`src/rtl/snn_layer_pkg.sv`:
```
// Shared types and helpers for the time-multiplexed LIF layer.
// SNN_LAYER_SATURATE_EN selects saturating membrane narrowing.
package snn_layer_pkg;

    typedef enum logic [1:0] {
        S_IDLE   = 2'd0,
        S_ACCUM  = 2'd1,
        S_UPDATE = 2'd2,
        S_DONE   = 2'd3
    } state_t;

    function automatic int acc_w(input int nbits, input int n_in);
        return nbits + $clog2(n_in) + 2;
    endfunction

    // Narrow a wide signed sum to nbits; caller keeps the low nbits.
    function automatic logic signed [31:0] narrow_sum(
        input logic signed [31:0] s,
        input int                 nbits
    );
`ifdef SNN_LAYER_SATURATE_EN
        logic signed [31:0] hi;
        logic signed [31:0] lo;
        hi = (32'sd1 <<< (nbits - 1)) - 32'sd1;
        lo = -hi - 32'sd1;
        if (s > hi) return hi;
        if (s < lo) return lo;
        return s;
`else
        return s & ((32'sd1 <<< nbits) - 32'sd1);
`endif
    endfunction

endpackage

```
`src/rtl/lif_update_unit.sv`:
```
// Combinational leak / integrate / threshold / narrow for one neuron.
// Narrowing mode follows SNN_LAYER_SATURATE_EN via snn_layer_pkg.
import snn_layer_pkg::*;

module lif_update_unit #(
    parameter int NBITS = 4,
    parameter int ACC_W = 8
) (
    input  logic [NBITS-1:0]        v,
    input  logic signed [ACC_W-1:0] acc,
    input  logic [NBITS-1:0]        threshold,
    input  logic [NBITS-1:0]        decay,
    output logic                    fire,
    output logic [NBITS-1:0]        v_next
);

    logic signed [ACC_W-1:0] vx;
    logic signed [ACC_W-1:0] dx;
    logic signed [ACC_W-1:0] thx;
    logic signed [ACC_W-1:0] tx;
    logic signed [ACC_W-1:0] leaked;
    logic signed [ACC_W-1:0] sum;
    logic signed [31:0]      nar;

    always_comb begin
        vx     = {{(ACC_W-NBITS){v[NBITS-1]}}, v};
        dx     = {{(ACC_W-NBITS){1'b0}}, decay};
        thx    = {{(ACC_W-NBITS){1'b0}}, threshold};
        tx     = '0;
        leaked = vx;
        // Leak never crosses zero.
        if (vx > 0) begin
            tx     = vx - dx;
            leaked = (tx < 0) ? '0 : tx;
        end else if (vx < 0) begin
            tx     = vx + dx;
            leaked = (tx > 0) ? '0 : tx;
        end
        sum    = leaked + acc;
        fire   = (sum >= thx);
        nar    = narrow_sum(32'(sum), NBITS);
        v_next = nar[NBITS-1:0];
    end

endmodule

```
`src/rtl/snn_lif_layer_seq.sv`:
```
// Time-multiplexed LIF layer: one synapse per clock, valid/ready timestep.
// Define SNN_LAYER_SATURATE_EN for saturating membrane narrowing.
import snn_layer_pkg::*;

module snn_lif_layer_seq #(
    parameter int NBITS = 4,
    parameter int N_IN  = 24,
    parameter int N_OUT = 8
) (
    input  logic                          system_clock,
    input  logic                          reset,
    input  logic                          step_valid,
    output logic                          step_ready,
    input  logic [N_IN-1:0]               input_spikes,
    input  logic [N_IN*N_OUT*NBITS-1:0]   weights,
    input  logic [NBITS-1:0]              threshold,
    input  logic [NBITS-1:0]              decay,
    input  logic [NBITS-1:0]              refractory_period,
    output logic [N_OUT-1:0]              output_spikes,
    output logic                          out_valid,
    output logic [N_OUT*NBITS-1:0]        membrane_potentials
);

    localparam int ACC_W = acc_w(NBITS, N_IN);
    localparam int IW    = (N_IN  > 1) ? $clog2(N_IN)  : 1;
    localparam int JW    = (N_OUT > 1) ? $clog2(N_OUT) : 1;

    state_t                  state;
    logic [IW-1:0]           i_cnt;
    logic [JW-1:0]           j_cnt;
    logic signed [ACC_W-1:0] acc;
    logic [N_IN-1:0]         spk_lat;
    logic [N_OUT-1:0]        shadow;
    logic [NBITS-1:0]        ref_cnt [N_OUT];

    logic [NBITS-1:0]        w_cur;
    logic signed [ACC_W-1:0] w_ext;
    logic [NBITS-1:0]        v_cur;
    logic                    fire;
    logic [NBITS-1:0]        v_next;

    assign step_ready = (state == S_IDLE);
    assign w_cur = weights[(int'(j_cnt)*N_IN + int'(i_cnt))*NBITS +: NBITS];
    assign w_ext = {{(ACC_W-NBITS){w_cur[NBITS-1]}}, w_cur};
    assign v_cur = membrane_potentials[int'(j_cnt)*NBITS +: NBITS];

    lif_update_unit #(
        .NBITS (NBITS),
        .ACC_W (ACC_W)
    ) u_upd (
        .v         (v_cur),
        .acc       (acc),
        .threshold (threshold),
        .decay     (decay),
        .fire      (fire),
        .v_next    (v_next)
    );

    always_ff @(posedge system_clock or negedge reset) begin
        if (!reset) begin
            state               <= S_IDLE;
            i_cnt               <= '0;
            j_cnt               <= '0;
            acc                 <= '0;
            spk_lat             <= '0;
            shadow              <= '0;
            output_spikes       <= '0;
            out_valid           <= 1'b0;
            membrane_potentials <= '0;
            for (int k = 0; k < N_OUT; k++) ref_cnt[k] <= '0;
        end else begin
            out_valid <= 1'b0;
            unique case (state)
                S_IDLE: begin
                    if (step_valid) begin
                        spk_lat <= input_spikes;
                        i_cnt   <= '0;
                        j_cnt   <= '0;
                        acc     <= '0;
                        state   <= S_ACCUM;
                    end
                end
                S_ACCUM: begin
                    if (spk_lat[i_cnt]) acc <= acc + w_ext;
                    if (i_cnt == IW'(N_IN - 1)) begin
                        state <= S_UPDATE;
                    end else begin
                        i_cnt <= i_cnt + 1'b1;
                    end
                end
                S_UPDATE: begin
                    // Refractory neurons discard their input this step.
                    if (ref_cnt[j_cnt] != '0) begin
                        ref_cnt[j_cnt] <= ref_cnt[j_cnt] - 1'b1;
                        shadow[j_cnt]  <= 1'b0;
                        membrane_potentials[int'(j_cnt)*NBITS +: NBITS] <= '0;
                    end else if (fire) begin
                        ref_cnt[j_cnt] <= refractory_period;
                        shadow[j_cnt]  <= 1'b1;
                        membrane_potentials[int'(j_cnt)*NBITS +: NBITS] <= '0;
                    end else begin
                        shadow[j_cnt]  <= 1'b0;
                        membrane_potentials[int'(j_cnt)*NBITS +: NBITS] <= v_next;
                    end
                    acc   <= '0;
                    i_cnt <= '0;
                    if (j_cnt == JW'(N_OUT - 1)) begin
                        state <= S_DONE;
                    end else begin
                        j_cnt <= j_cnt + 1'b1;
                        state <= S_ACCUM;
                    end
                end
                S_DONE: begin
                    output_spikes <= shadow;
                    out_valid     <= 1'b1;
                    state         <= S_IDLE;
                end
                default: state <= S_IDLE;
            endcase
        end
    end

endmodule

```
`config.mk`:
```
export PLATFORM = ihp-sg13g2
export DESIGN_NAME = snn_lif_layer_seq
export DESIGN_NICKNAME = d
export VERILOG_FILES = /design/src/rtl/snn_layer_pkg.sv /design/src/rtl/lif_update_unit.sv /design/src/rtl/snn_lif_layer_seq.sv
export SDC_FILE = /design/constraint.sdc
export NUM_CORES = 1
export LEC_CHECK = 0
export BUFFER_PORTS_ARGS = -buffer_cell sg13g2_buf_4
export CAP_MARGIN = 20
export CORE_ASPECT_RATIO = 1.25
export CORE_UTILIZATION = 40
export CTS_CLUSTER_SIZE = 4
export DETAILED_ROUTE_END_ITERATION = 16
export PLACE_DENSITY = 0.77
export SLEW_MARGIN = 20
export SYNTH_ARGS = -nofsm -noshare
export SYNTH_HDL_FRONTEND = slang
export SYNTH_HIERARCHICAL = 1
export SYNTH_SLANG_ARGS = --single-unit
```
`constraint.sdc`:
```
create_clock -name system_clock -period 6.5 [get_ports system_clock]
set_input_delay 0.65 -clock system_clock [delete_from_list [all_inputs] [get_ports system_clock]]
set_output_delay 0.65 -clock system_clock [all_outputs]
set_load 0.02 [all_outputs]
```
`ihp-sg13g2_excerpts/config.mk`:
```
# From ihp-sg13g2/config.mk (excerpt)
# The design's config.mk overrides what is set with ?=.
export DONT_USE_CELLS += \
sg13g2_lgcp_1 \
sg13g2_sighold \
sg13g2_slgcp_1 \
sg13g2_dfrbp_2
export CORE_MARGIN ?= 17.5
export PLACE_DENSITY ?= 0.65
export MIN_ROUTING_LAYER    ?= Metal2
export MAX_ROUTING_LAYER    ?= Metal5
```
`ihp-sg13g2_excerpts/tech.lef`:
```
# From ihp-sg13g2/lef/sg13g2_tech.lef (excerpt)
LAYER Metal1
  TYPE ROUTING ;
  DIRECTION HORIZONTAL ;
  PITCH 0.42 ;
  WIDTH 0.16 ;
END Metal1
LAYER Metal2
  TYPE ROUTING ;
  DIRECTION VERTICAL ;
  PITCH 0.48 ;
  WIDTH 0.20 ;
END Metal2
LAYER Metal3
  TYPE ROUTING ;
  DIRECTION HORIZONTAL ;
  PITCH 0.42 ;
  WIDTH 0.20 ;
END Metal3
LAYER Metal4
  TYPE ROUTING ;
  DIRECTION VERTICAL ;
  PITCH 0.48 ;
  WIDTH 0.20 ;
END Metal4
LAYER Metal5
  TYPE ROUTING ;
  DIRECTION HORIZONTAL ;
  PITCH 0.42 ;
  WIDTH 0.20 ;
END Metal5
# From ihp-sg13g2/lef/sg13g2_stdcell.lef (excerpt)
SITE CoreSite
  CLASS CORE ;
  SIZE 0.48 BY 3.78 ;
END CoreSite
```
`ihp-sg13g2_excerpts/setRC.tcl`:
```
# From ihp-sg13g2/setRC.tcl (excerpt)
# Resistance in kohm and capacitance in pF, per um of wire. Final timing uses extracted values instead.
set_layer_rc -layer Metal2 -resistance 2.53519E-03 -capacitance 1.69121E-04
set_layer_rc -layer Metal3 -resistance 1.54329E-03 -capacitance 1.82832E-04
set_layer_rc -layer Metal4 -resistance 6.31424E-04 -capacitance 1.66454E-04
set_layer_rc -layer Metal5 -resistance 6.84051E-04 -capacitance 8.57431E-05
set_wire_rc -signal -resistance 2.07259E-03 -capacitance 1.73072E-04
set_wire_rc -clock -resistance 2.48603E-03 -capacitance 1.44812E-04
```
`ihp-sg13g2_excerpts/cells.lib`:
```
/* Excerpt of the cell library that the flow read, with its values unchanged. Cells: for some kinds
   of gate, the type with the most total area after synthesis (run 1). It also covers part of the
   worst setup path after synthesis (run 1). Some of that path's arcs have their delay table, in
   full. Everything else is left out. */
/* ihp-sg13g2/lib/sg13g2_stdcell_typ_1p20V_25C.lib */
library (sg13g2_stdcell_typ_1p20V_25C) {
  delay_model : table_lookup;
  capacitive_load_unit (1,pf);
  leakage_power_unit : "1pW";
  time_unit : "1ns";
  voltage_unit : "1V";
  nom_temperature : 25;
  nom_voltage : 1.2;
  operating_conditions (sg13g2_stdcell_typ_1p20V_25C) {
    process : 1;
    temperature : 25;
    voltage : 1.2;
  }
  lu_table_template (TIMING_DELAY_7x7ds1) {
    variable_1 : input_net_transition;
    variable_2 : total_output_net_capacitance;
  }
  cell (sg13g2_and2_1) {
    area : 9.072;
    pin (X) {
      direction : "output";
      function : "(A*B)";
      max_capacitance : 0.3;
      timing () {
        related_pin : "B";
        timing_sense : positive_unate;
        timing_type : combinational;
        cell_rise (TIMING_DELAY_7x7ds1) {
          index_1 ("0.0186, 0.0966, 0.174, 0.3294, 0.6408, 1.263, 2.5074");
          index_2 ("0.001, 0.0234, 0.039, 0.0648, 0.108, 0.18, 0.3");
          values ( \
            "0.0708644, 0.139707, 0.183297, 0.254913, 0.374553, 0.573992, 0.906072", \
            "0.101782, 0.171414, 0.21506, 0.286705, 0.406499, 0.60576, 0.938076", \
            "0.12286, 0.19369, 0.237393, 0.309169, 0.428788, 0.628273, 0.960245", \
            "0.153264, 0.226618, 0.270243, 0.341977, 0.461873, 0.661303, 0.993491", \
            "0.194895, 0.275986, 0.319144, 0.390797, 0.510158, 0.709518, 1.04161", \
            "0.249501, 0.343695, 0.388548, 0.460117, 0.57928, 0.778562, 1.11102", \
            "0.321032, 0.436225, 0.485923, 0.559083, 0.679413, 0.879465, 1.2122" \
          );
        }
      }
    }
    pin (A) {
      direction : "input";
      capacitance : 0.00254256;
    }
    pin (B) {
      direction : "input";
      capacitance : 0.00253612;
    }
  }
  cell (sg13g2_buf_8) {
    area : 23.5872;
    cell_leakage_power : 692.69;
    pin (X) {
      direction : "output";
      function : "A";
      max_capacitance : 2.4;
    }
    pin (A) {
      direction : "input";
      capacitance : 0.00856578;
    }
  }
  cell (sg13g2_dfrbpq_1) {
    area : 48.9888;
    cell_leakage_power : 510.516;
    pin (Q) {
      direction : "output";
      function : "IQ";
      max_capacitance : 0.3;
    }
    pin (CLK) {
      direction : "input";
      capacitance : 0.00276968;
    }
    pin (D) {
      direction : "input";
      capacitance : 0.00141962;
    }
    pin (RESET_B) {
      direction : "input";
      capacitance : 0.00508666;
    }
    ff (IQ,IQN) {
      clear : "RESET_B'";
      clocked_on : "CLK";
      next_state : "D";
    }
  }
  cell (sg13g2_mux4_1) {
    area : 38.1024;
    cell_leakage_power : 464.975;
    pin (X) {
      direction : "output";
      function : "(A0*(!S0*!S1))+(A1*(S0*!S1))+(A2*(!S0*S1))+(A3*(S0*S1))";
      max_capacitance : 0.3;
    }
    pin (A0) {
      direction : "input";
      capacitance : 0.0027824;
    }
    pin (A1) {
      direction : "input";
      capacitance : 0.00275974;
    }
    pin (A2) {
      direction : "input";
      capacitance : 0.00278105;
    }
    pin (A3) {
      direction : "input";
      capacitance : 0.00284281;
    }
    pin (S0) {
      direction : "input";
      capacitance : 0.00824878;
    }
    pin (S1) {
      direction : "input";
      capacitance : 0.00501805;
    }
  }
  cell (sg13g2_nor3_2) {
    area : 16.3296;
    pin (Y) {
      direction : "output";
      function : "!(A+B+C)";
      max_capacitance : 0.6;
      timing () {
        related_pin : "A";
        timing_sense : negative_unate;
        timing_type : combinational;
        cell_rise (TIMING_DELAY_7x7ds1) {
          index_1 ("0.0186, 0.0966, 0.174, 0.3294, 0.6408, 1.263, 2.5074");
          index_2 ("0.001, 0.0468, 0.078, 0.1296, 0.216, 0.36, 0.6");
          values ( \
            "0.0698204, 0.274513, 0.411829, 0.638429, 1.01783, 1.65016, 2.70379", \
            "0.0948904, 0.301871, 0.439684, 0.66699, 1.04692, 1.67923, 2.73304", \
            "0.109775, 0.323608, 0.461461, 0.688967, 1.06903, 1.70201, 2.75691", \
            "0.128533, 0.362803, 0.502901, 0.731004, 1.11134, 1.74478, 2.79978", \
            "0.149125, 0.428172, 0.57874, 0.814054, 1.19694, 1.83053, 2.88534", \
            "0.168562, 0.527175, 0.698296, 0.957682, 1.35908, 2.00138, 3.05584", \
            "0.199321, 0.666973, 0.881741, 1.18385, 1.63132, 2.31513, 3.39595" \
          );
        }
      }
    }
    pin (A) {
      direction : "input";
      capacitance : 0.00575969;
    }
    pin (B) {
      direction : "input";
      capacitance : 0.0057518;
    }
    pin (C) {
      direction : "input";
      capacitance : 0.00557185;
    }
  }
  cell (sg13g2_o21ai_1) {
    area : 9.072;
    cell_leakage_power : 126.64;
    pin (Y) {
      direction : "output";
      function : "!((A1+A2)*B1)";
      max_capacitance : 0.3;
      timing () {
        related_pin : "A2";
        timing_sense : negative_unate;
        timing_type : combinational;
        cell_rise (TIMING_DELAY_7x7ds1) {
          index_1 ("0.0186, 0.0966, 0.174, 0.3294, 0.6408, 1.263, 2.5074");
          index_2 ("0.001, 0.0234, 0.039, 0.0648, 0.108, 0.18, 0.3");
          values ( \
            "0.0584838, 0.216364, 0.323736, 0.501108, 0.797254, 1.29094, 2.11355", \
            "0.0878974, 0.251992, 0.359716, 0.537206, 0.834034, 1.32767, 2.1505", \
            "0.108542, 0.286795, 0.394957, 0.572486, 0.869307, 1.3633, 2.186", \
            "0.138326, 0.351492, 0.466028, 0.646014, 0.942668, 1.43697, 2.25916", \
            "0.182284, 0.454787, 0.590403, 0.787454, 1.09313, 1.58775, 2.4096", \
            "0.246029, 0.602823, 0.773941, 1.01491, 1.36082, 1.8818, 2.7062", \
            "0.341258, 0.812032, 1.03885, 1.34698, 1.78162, 2.39048, 3.28783" \
          );
        }
      }
    }
    pin (A1) {
      direction : "input";
      capacitance : 0.00337155;
    }
    pin (A2) {
      direction : "input";
      capacitance : 0.0033406;
    }
    pin (B1) {
      direction : "input";
      capacitance : 0.00320963;
    }
  }
}
```
The excerpt's cells in the synthesized netlist (run 1)
instances and area
  cell              count  area (um^2)
  mux4_1            223    8,496.8
  dfrbpq_1          126    6,172.6
  buf_8             46     1,085.0
  o21ai_1           64     580.6
  and2_1            33     299.4
  nor3_2            4      65.3
  other types (31)  756    8,717.2
  total             1,252  25,416.9

Worst setup path after synthesis (run 1), arc by arc
OpenSTA, ideal clock, no wires.

launch
  kind = flip-flop to flip-flop
  launch clock arrival = 0.0000 ns

arc by arc
  cell      timing arc  transitions   slew at the input (ns)  fanout  output load (pF)  cell delay (ns)
  dfrbpq_1  CLK -> Q    rise -> rise  0.0000                  1       0.0087            0.1698
  buf_8     A -> X      rise -> rise  0.0467                  9       0.0368            0.0836
  buf_8     A -> X      rise -> rise  0.0328                  10      0.0428            0.0792
  buf_1     A -> X      rise -> rise  0.0352                  10      0.0466            0.1872
  buf_1     A -> X      rise -> rise  0.1972                  10      0.0846            0.3459
  mux4_1    S0 -> X     rise -> rise  0.3508                  1       0.0028            0.2424
  mux2_1    A0 -> X     rise -> rise  0.0423                  1       0.0087            0.1123
  buf_8     A -> X      rise -> rise  0.0536                  10      0.0317            0.0849
  and3_1    B -> X      rise -> rise  0.0307                  1       0.0035            0.1124
  o21ai_1   A2 -> Y     rise -> fall  0.0343                  6       0.0206            0.1285
  o21ai_1   A2 -> Y     fall -> rise  0.1384                  7       0.0204            0.2476
  nor2_1    B -> Y      rise -> fall  0.2396                  1       0.0032            0.0717
  o21ai_1   A2 -> Y     fall -> rise  0.0538                  5       0.0176            0.1906
  nor4_1    B -> Y      rise -> fall  0.2076                  2       0.0084            0.1185
  nor3_2    A -> Y      fall -> rise  0.0793                  7       0.0233            0.1898
  nand4_1   C -> Y      rise -> fall  0.1847                  1       0.0025            0.1373
  and2_1    B -> X      fall -> fall  0.0806                  1       0.0030            0.0950
  a221oi_1  B2 -> Y     fall -> rise  0.0226                  1       0.0031            0.1275
  a21oi_1   A2 -> Y     rise -> fall  0.1086                  3       0.0078            0.1074
  nor3_1    A -> Y      fall -> rise  0.0732                  4       0.0104            0.1783
  and2_1    B -> X      rise -> rise  0.1686                  1       0.0023            0.1255
  buf_1     A -> X      rise -> rise  0.0275                  8       0.0234            0.1192
  mux2_1    A1 -> X     rise -> rise  0.1037                  1       0.0014            0.1103

end of the path
  arrival = 3.3649 ns
  required time = 6.3812 ns
  setup slack = 3.0163 ns

==> results of run 1 <==
==> power by group through the flow <==
stage                     registers, mW  logic [mW]  clock network (mW)
after floorplan                    1.28        2.98                   0
after global placement             1.32        3.58                   0
after detailed placement           1.32        3.62                   0
after CTS                          1.32        3.63                1.45
after global routing               1.33        3.87                1.49
final                              1.32        3.65                1.45
==> logic make-up (layout without fill, tap and decap cells) <==
group	after synthesis	in the layout	synth area share, %
DFF	126	126	24.3
buffers and inverters	190	1094	9.59
and+or+nand+nor	373	373	13.7
xor gates and xnor gates	18	18	1.03
muxes	380	380	44.6
AOI/OAI and AO/OA	165	165	6.78
==> worst register-to-register path, delay by kind of cell (launching register included) <==
kind | cells | stage delay (ns)
buffers and inverters | 2 | 0.46
and+or+nand+nor | 8 | 1.47
AOI/OAI and AO/OA | 5 | 1.08
DFF | 1 | 0.26
muxes | 3 | 0.64
==> worst max-delay path by stage <==
stage | startpoint | end | slack, ns | depth (start not counted)
after floorplan | j_cnt[0]$_DFFE_PN0P_ | membrane_potentials[0]$_DFFE_PN0P_ | 3.02 | 22
after global placement | j_cnt[0]$_DFFE_PN0P_ | ref_cnt[24]$_DFFE_PN0P_ | 2.80 | 18
after detailed placement | j_cnt[0]$_DFFE_PN0P_ | ref_cnt[7]$_DFFE_PN0P_ | 2.62 | 18
after CTS | j_cnt[0]$_DFFE_PN0P_ | ref_cnt[5]$_DFFE_PN0P_ | 2.56 | 18
after global routing | j_cnt[0]$_DFFE_PN0P_ | ref_cnt[5]$_DFFE_PN0P_ | 2.17 | 18
final | j_cnt[0]$_DFFE_PN0P_ | ref_cnt[18]$_DFFE_PN0P_ | 2.47 | 18
==> placed cells by master, fill, tap and decap left out, types with 15 or more instances in the layout <==
cell type / count
nor2_1: 49
buf_4: 848
nand2b_1: 28
a221oi_1: 22
mux2_1: 157
nand4_1: 24
nor2b_1: 26
a21oi_1: 37
dfrbpq_1: 126
nand2_1: 77
nand3_1: 35
inv_1: 38
nor3_1: 31
buf_1: 156
a21o_1: 15
buf_16: 49
a22oi_1: 26
mux4_1: 223
o21ai_1: 64
and2_1: 33
==> state kept, by name, indices dropped and copies added, names as in the netlist <==
name	cells
membrane_potentials	32
ref_cnt	32
spk_lat	24
acc	11
output_spikes	8
shadow	8
i_cnt	5
j_cnt	3
state	2
out_valid	1
==> stage by stage <==
stage | std cells | area, um2
finish | 2156 | 38900
global route | 2156 | 38900
CTS | 2156 | 38900
detailed placement | 2105 | 36600
global placement | 2105 | 36600
floorplan | 1252 | 25400
==> final cells by class <==
class	count	area, um2
clock buffers	49	2220
clock inverters	2	10.9
fillers	3014	24100
inverters	39	218
multi-input cells	936	16800
flip-flops and latches	126	6170
repair buffers	1004	13400
==> metal layers <==
layer	routed length, um	track usage [%]	share of wire [%]	up-vias
Metal5	538	0.245	0.51	-
Metal4	5690	1.13	5.4	21
Metal3	49700	27.1	47	655
Metal2	49700	37.9	47	7095
Metal1	-	-	-	7027
==> run metrics, run 1 <==
setup slack after layout=about 2.5 ns; Root Driver=buf_16; failing checks=fanout limit; R2R depth=18; layout cell share with drive strength beyond 1=42.7%; nets=slightly below 3k; prevailing post-synth register cell=dfrbpq_1; Yosys cell types=37; via count=14.8k; synthesis-to-layout area growth=52.9%; pin count of the biggest net entering global routing=17; Fin. Hold Viols=0; leakage=approximately 1900 nW; Slew headroom=69.5%; VDD IR max=2610 uV; max-fanout violation count=1; slowest stage delay, CP=0.33 ns; clock-pin slew on the worst setup and hold paths=0.02 ns; flop and latch count out of synthesis=126; TritonCTS Buffers=49; Setup Fix Bufs, Post-CTS=0; HPWL Detailed=approximately 94000 um; die height=317 um; ANT cells=0; register-to-register setup slack=approximately 2.5 ns; clk_skew=~0.0099 ns; hold_buf cts=0; Peak Freq=about 250 MHz; Die Footprint=0.0825 mm2; Final Core Density=61.7%; pins over their slew limit=0; Total Wirelength=106000 um; switching share of power=32.3%; P_int=4.34 mW; PwrDens=between 150 and 200 mW/mm2; starting density of the core=40.4%; Worst Hold Launch=shadow[3]$_DFFE_PN0P_; Seq/Total Area, Yosys=24.3%; Clk network pwr share=between 20% and 30%; CP required=around 6.7 ns; yosys warns=4; crit path cell chain=buf_1 > mux4_1 > mux2_1 > buf_1 > and3_1 > o21ai_1 > o21ai_1 > nor2_1 > o21ai_1 > nor4_1 > nor3_2 > nand4_1 > and2_1 > a221oi_1 > a21oi_1 > nand2b_1 > nand2_1 > mux2_1; vias per cell=6.86; Avg Cell Area, Syn=~20 um2; Final ANT Viol Nets=0; status=finished with violations; GP Congestion=0.759; Synth top cells by count=223 x mux4_1, 157 x mux2_1, 126 x dfrbpq_1, 77 x nand2_1, 64 x o21ai_1; chip width=260 um; Post-Syn Area=approximately 0.025 mm2; syn nets=2059; All-Layer GR Usage=16.3%; unrepaired setup endpoints after global routing=false; setup TNS=0 ns; Net Switching=2.07 mW; Clock Latency Late Sink=roughly 0.29 ns; dpl ws=2.62 ns; n_taps=0; worst-margin pin slew=0.766 ns; period utilisation layout=62.0%; H-tree depth=5; area leader, netlist=mux4_1; reg2reg end=ref_cnt[18]$_DFFE_PN0P_; Max-Cap Viols=0; gr ovfl total=0; Worst Hold Depth=1; Max Root-Sink Buffers=3; crit end category=register; Tot Pwr=approximately 6.4 mW; Initial DRC Count=1153; top cell type's share of synthesized area=33.4%; core area=0.0630 mm2; Critical R2R Launch=j_cnt[0]$_DFFE_PN0P_; post_cts resized=0; slowest CP cell=o21ai_1; Top delay family on crit path=simple AND/OR/NAND/NOR gates; Hold Path End=output_spikes[3]$_DFFE_PN0P_; Rows=74; CP max FO=8; min Tclk post-route=4.03 ns; DR WL/cell=~49 um; Seq pwr share=20.5%; Hold WC Path Type=register to register; CP Class=register to register; Setup Viol. Count Final=0; largest cells by area after synthesis=mux4_1 33%, dfrbpq_1 24%, mux2_1 11%; CTS tree=built; drt pass-1 iters=5; Synth Instances=approximately 1.3k; most frequent cell on the critical path=o21ai_1; vias in the first global route=15.4k; combinational power share=roughly 57%; CTS Sinks=approximately 130; Fin Hold WS=0.313 ns; initial antenna violation count=0; I/O Pins=849; I/O Buffers=around 850; CP arrival=4.19 ns; DRC Markers=0; global-route wire length before repair=145000 um; sum of buffers and inverters on the critical path=2; Worst setup SP type=register; most frequent cell after synthesis=mux4_1
(Power assumes the default switching activity.)
==> run 2, diff against run 1 <==
==> constraint.sdc (replaced) <==
create_clock -name system_clock -period 3.75 [get_ports system_clock]
set_input_delay 0.375 -clock system_clock [delete_from_list [all_inputs] [get_ports system_clock]]
set_output_delay 0.375 -clock system_clock [all_outputs]
set_load 0.02 [all_outputs]
==> run metrics, run 2 (synthesis results as in run 1) <==
PwrDens=288 mW/mm2; Max Root-Sink Buffers=3; Fin. Hold Viols=0; period utilisation layout=between 90% and 100%; starting density of the core=40.4%; CP required=between 3 and 4 ns; I/O Buffers=848; reg2reg end=membrane_potentials[22]$_DFFE_PN0P_; P_int=around 7.6 mW; initial antenna violation count=0; failing checks=fanout limit; vias in the first global route=15.6k; Initial DRC Count=1190; Clk network pwr share=22.3%; Seq pwr share=20.5%; final non-filler cell total=approximately 2.2k; dpl ws=0.183 ns; status=finished with violations; largest registers=membrane_potentials x32, ref_cnt x32, spk_lat x24; clk_skew=0.0104 ns; most used cells in the layout excluding fill and tap cells=854 x buf_4, 223 x mux4_1, 157 x mux2_1; pin count of the biggest net entering global routing=17; drt pass-1 iters=5; CTS Sinks=126; switching share of power=32.4%; ANT cells=0; Rows=74; core area=0.0630 mm2; synthesis-to-layout area growth=53.9%; Clock Latency Late Sink=0.28 ns; global-route wire length before repair=between 100000 and 150000 um; Root Driver=buf_16; Hold WC Path Type=primary input to register; Critical R2R Launch=j_cnt[0]$_DFFE_PN0P_; vias per cell=7.00; H-tree depth=5; Setup Viol. Count Final=0; wire length on Metal4=about 6500 um; Die Footprint=0.0825 mm2; VDD IR max=between 6000 and 7000 uV; I/O Pins=849; commonest non-fill, non-tap cell in the layout=buf_4; CTS tree=built; CP endpoint=membrane_potentials[22]$_DFFE_PN0P_; HPWL Detailed=95600 um; TritonCTS Buffers=49; CP Class=register to register; setup slack after layout=around 0.28 ns; layout cell share with drive strength beyond 1=a little over two fifths; clock-pin slew on the worst setup and hold paths=approximately 0.020 ns; register-to-register setup slack=0.28 ns; Max-Cap Viols=0; DR WL Metal3=50400 um; worst-margin pin slew=0.709 ns; worst setup path startpoint=j_cnt[0]$_DFFE_PN0P_; setup TNS=0 ns; crit end category=register; wire length on Metal2=between 50000 and 60000 um; n_taps=0; Final ANT Viol Nets=0; pins over their slew limit=0; CP max FO=8; min Tclk post-route=3.47 ns; Slew headroom=a little under three quarters; Net Switching=3.66 mW; Peak Freq=a little under 300 MHz; GP Congestion=0.764; leakage=1920 nW; Tot Pwr=between 10 and 15 mW; DR WL/cell=49.8 um; All-Layer GR Usage=16.7%; CP arrival=approximately 3.6 ns; chip width=260 um; max-fanout violation count=1; nets=~3k; Total Wirelength=108000 um; Worst Hold Depth=2; dpl cells=2116; Worst setup SP type=register; unrepaired setup endpoints after global routing=false; gr ovfl total=0; DRC Markers=0; via count=15.2k; Filler Cell Count=2968; combinational power share=57.3%; die height=around 320 um; hold_buf cts=0; R2R depth=16
## run 2: metal layers
layer | track usage (%) | share of wire, % | vias up
Metal5 | 0.245 | 0.40 | -
Metal4 | 1.45 | 6.0 | 20
Metal3 | 27.3 | 47 | 720
Metal2 | 38.8 | 47 | 7419
Metal1 | - | - | 7053
## run 2: power by group through the flow
stage / registers (mW) / logic, mW / clock network [mW]
final: 2.31 / 6.46 / 2.51
after global placement: 2.31 / 6.26 / 0
after global routing: 2.33 / 6.84 / 2.58
after detailed placement: 2.32 / 6.33 / 0
after floorplan: 2.23 / 5.17 / 0
after CTS: 2.31 / 6.37 / 2.52
## run 2: final cells by class
class	count	area, um2	share of cell area, %
clock inverters	2	10.9	0.0278
clock buffers	49	2220	5.68
flip-flops and latches	126	6170	15.8
inverters	39	218	0.557
repair buffers	1021	13700	34.9
multi-input cells	936	16800	43.0
## run 2: worst min path at each step
stage | start | to | slack (ns)
5_1_grt | input_spikes[2] | spk_lat[2]$_DFFE_PN0P_ | 0.24
3_5_place_dp | shadow[4]$_DFFE_PN0P_ | output_spikes[4]$_DFFE_PN0P_ | 0.31
3_3_place_gp | shadow[3]$_DFFE_PN0P_ | output_spikes[3]$_DFFE_PN0P_ | 0.31
6_report | input_spikes[2] | spk_lat[2]$_DFFE_PN0P_ | 0.28
4_1_cts | input_spikes[2] | spk_lat[2]$_DFFE_PN0P_ | 0.25
2_1_floorplan | shadow[0]$_DFFE_PN0P_ | shadow[0]$_DFFE_PN0P_ | 0.30
## run 2: repair_timing
item                                    CTS  global route
resized for setup                         0             3
endpoints found under the setup margin    0            68
setup buffers                             0             6
## run 2: worst max-delay path: stages (launching register included)
cell and delay, ns:
dfrbpq_1 0.36, mux4_1 0.31, mux2_1 0.22, and3_1 0.13, o21ai_1 0.30, mux2_1 0.19, o21ai_1 0.12, o21ai_1 0.16
o21ai_1 0.12, nor3_2 0.22, nand4_1 0.16, and2_1 0.11, a221oi_1 0.14, a21oi_1 0.17, nor3_2 0.21, and2_1 0.27
mux2_1 0.16
## run 2: per-stage QoR
stage	hold WS [ns]	util, %	area (um2)
finish	0.283	62.1	39100
floorplan	0.299	-	25400
CTS	0.254	62.0	39100
detailed placement	0.309	58.5	36800
global placement	0.309	58.5	36800
global route	0.242	62.1	39100
==> run 3, diff against run 2 <==
--- a/config.mk
+++ b/config.mk
@@ -5,7 +5,7 @@
 export SDC_FILE = /design/constraint.sdc
 export NUM_CORES = 1
 export LEC_CHECK = 0
-export BUFFER_PORTS_ARGS = -buffer_cell sg13g2_buf_4
+export BUFFER_PORTS_ARGS = -buffer_cell sg13g2_buf_1
 export CAP_MARGIN = 20
 export CORE_ASPECT_RATIO = 1.25
 export CORE_UTILIZATION = 40
==> run metrics, run 3 (synthesis results as in run 1) <==
Fin Hold WS=0.282 ns; worst setup path startpoint=j_cnt[1]$_DFFE_PN0P_; die height=around 320 um; Setup Fix Bufs, Post-CTS=0; Clock Latency Late Sink=0.29 ns; PwrDens=around 330 mW/mm2; gr ovfl total=0; starting density of the core=40.4%; Max Root-Sink Buffers=3; initial antenna violation count=9; Critical R2R Launch=j_cnt[1]$_DFFE_PN0P_; CP required=3.90 ns; Fin. Hold Viols=0; CP arrival=3.67 ns; vias per cell=7.07; HPWL Detailed=slightly below 90000 um; VDD IR max=between 10000 and 15000 uV; most used cells in the layout excluding fill and tap cells=995 x buf_1, 223 x mux4_1, 157 x mux2_1; TritonCTS Buffers=49; Worst Hold Launch=input_spikes[13]; DRC Markers=0; synthesis-to-layout area growth=29.7%; period utilisation layout=a little over nine tenths; nets=2982; Final ANT Viol Nets=0; leakage=2120 nW; Top delay family on crit path=simple AND/OR/NAND/NOR gates; Initial DRC Count=1494; max-fanout violation count=1; core area=0.0630 mm2; H-tree depth=5; Total Wirelength=98500 um; CTS tree=built; sum of buffers and inverters on the critical path=2; Tot Pwr=10.9 mW; pin count of the biggest net entering global routing=17; largest registers=membrane_potentials x32, ref_cnt x32, spk_lat x24; failing checks=fanout limit; status=finished with violations; Max-Cap Viols=0; Slew headroom=72.9%; via count=15.4k; CTS Sinks=126; setup TNS=0 ns; Hold WC Path Type=primary input to register; Root Driver=buf_16; Setup Viol. Count Final=0; min Tclk post-route=3.52 ns; Die Footprint=approximately 0.083 mm2; pins over their slew limit=0; crit path cell chain=buf_1 > xnor2_1 > xor2_1 > buf_1 > nand4_1 > a21o_1 > a221oi_1 > a21o_2 > a221oi_1 > nor3_1 > or4_1 > nand3_1 > a22oi_1; Peak Freq=284 MHz; All-Layer GR Usage=15.1%; n_taps=0; I/O Buffers=848; DR WL/cell=roughly 45 um; drt pass-1 iters=5; chip width=between 200 and 300 um; layout cell share with drive strength beyond 1=under 10%; Worst setup SP type=register; worst-margin pin slew=roughly 0.68 ns; Rows=74; clk_skew=0.00877 ns; unrepaired setup endpoints after global routing=false; global-route wire length before repair=137000 um; slowest stage delay, CP=0.56 ns; CP Class=register to register; CP max FO=8; I/O Pins=849; clock-pin slew on the worst setup and hold paths=about 0.02 ns; commonest non-fill, non-tap cell in the layout=buf_1; slowest CP cell=nor3_1; crit end category=register; GP Congestion=0.773; vias in the first global route=15.4k
## run 3: cell types whose count changed in the layout (fill, tap and decap cells not counted), moves of 2 or more
cell,change
buf_1,+846
antennanp,+3
nor3_2,-2
nor3_1,+2
buf_2,+8
buf_4,-852
## run 3: where the power goes
part	switching, mW	internal [mW]
Combinational	2.83	3.29
Clock	0.613	1.89
Sequential	0.165	2.14
Total	3.61	7.32
## run 3: layer usage
layer   vias to the layer above  wire length [um]  global-route usage (%)
Metal1                     7054                 -                       -
Metal2                     7466             44400                    34.8
Metal3                      835             44900                    24.1
Metal4                       40              8320                    2.30
Metal5                        -               785                   0.324
## run 3: cell type report
| cell class | instances | area, um2 |
|---|---|---|
| Fill cell | 3350 | 30000 |
| Multi-Input combinational cell | 936 | 16800 |
| Timing Repair Buffer | 1023 | 7520 |
| Sequential cell | 126 | 6170 |
| Clock buffer | 49 | 2220 |
| Inverter | 39 | 218 |
| Antenna cell | 3 | 16.3 |
| Clock inverter | 2 | 10.9 |
## run 3: worst reg2reg max path, delay by kind of cell (launching register included)
family                    cells  stage delay, ns
xor gates and xnor gates      2            0.64
buffers and inverters         2            0.47
AOI/OAI and AO/OA             5            0.81
DFF                           1            0.35
and+or+nand+nor               4            1.13
## run 3: final timing paths
check | to | slack (ns) | cells after the start
min reg2reg | output_spikes[0]$_DFFE_PN0P_ | 0.31 | 1
min | spk_lat[13]$_DFFE_PN0P_ | 0.28 | 2
max | acc[6]$_DFFE_PN0P_ | 0.23 | 13
min in group asynchronous | shadow[6]$_DFFE_PN0P_ | 0.39 | 1
max in group asynchronous | j_cnt[0]$_DFFE_PN0P_ | 2.38 | 5
max reg2reg | acc[6]$_DFFE_PN0P_ | 0.23 | 13
## run 3: what timing repair did
item | 4_1_cts | 5_1_grt
endpoints found under the setup margin | 0 | 64
hold buffers | 0 | 0
gates resized for setup | 0 | 2
## run 3: through the flow
stage / cell area, um2 / worst slack (ns) / utilization (%) / instances
after floorplan: 25400 / 0.266 / - / 1252
after global placement: 30700 / 0.336 / 48.8 / 2124
after detailed placement: 30700 / 0.201 / 48.8 / 2124
after CTS: 32900 / 0.127 / 52.3 / 2175
after global routing: 33000 / 0.0295 / 52.4 / 2178
final: 33000 / 0.231 / 52.4 / 2178
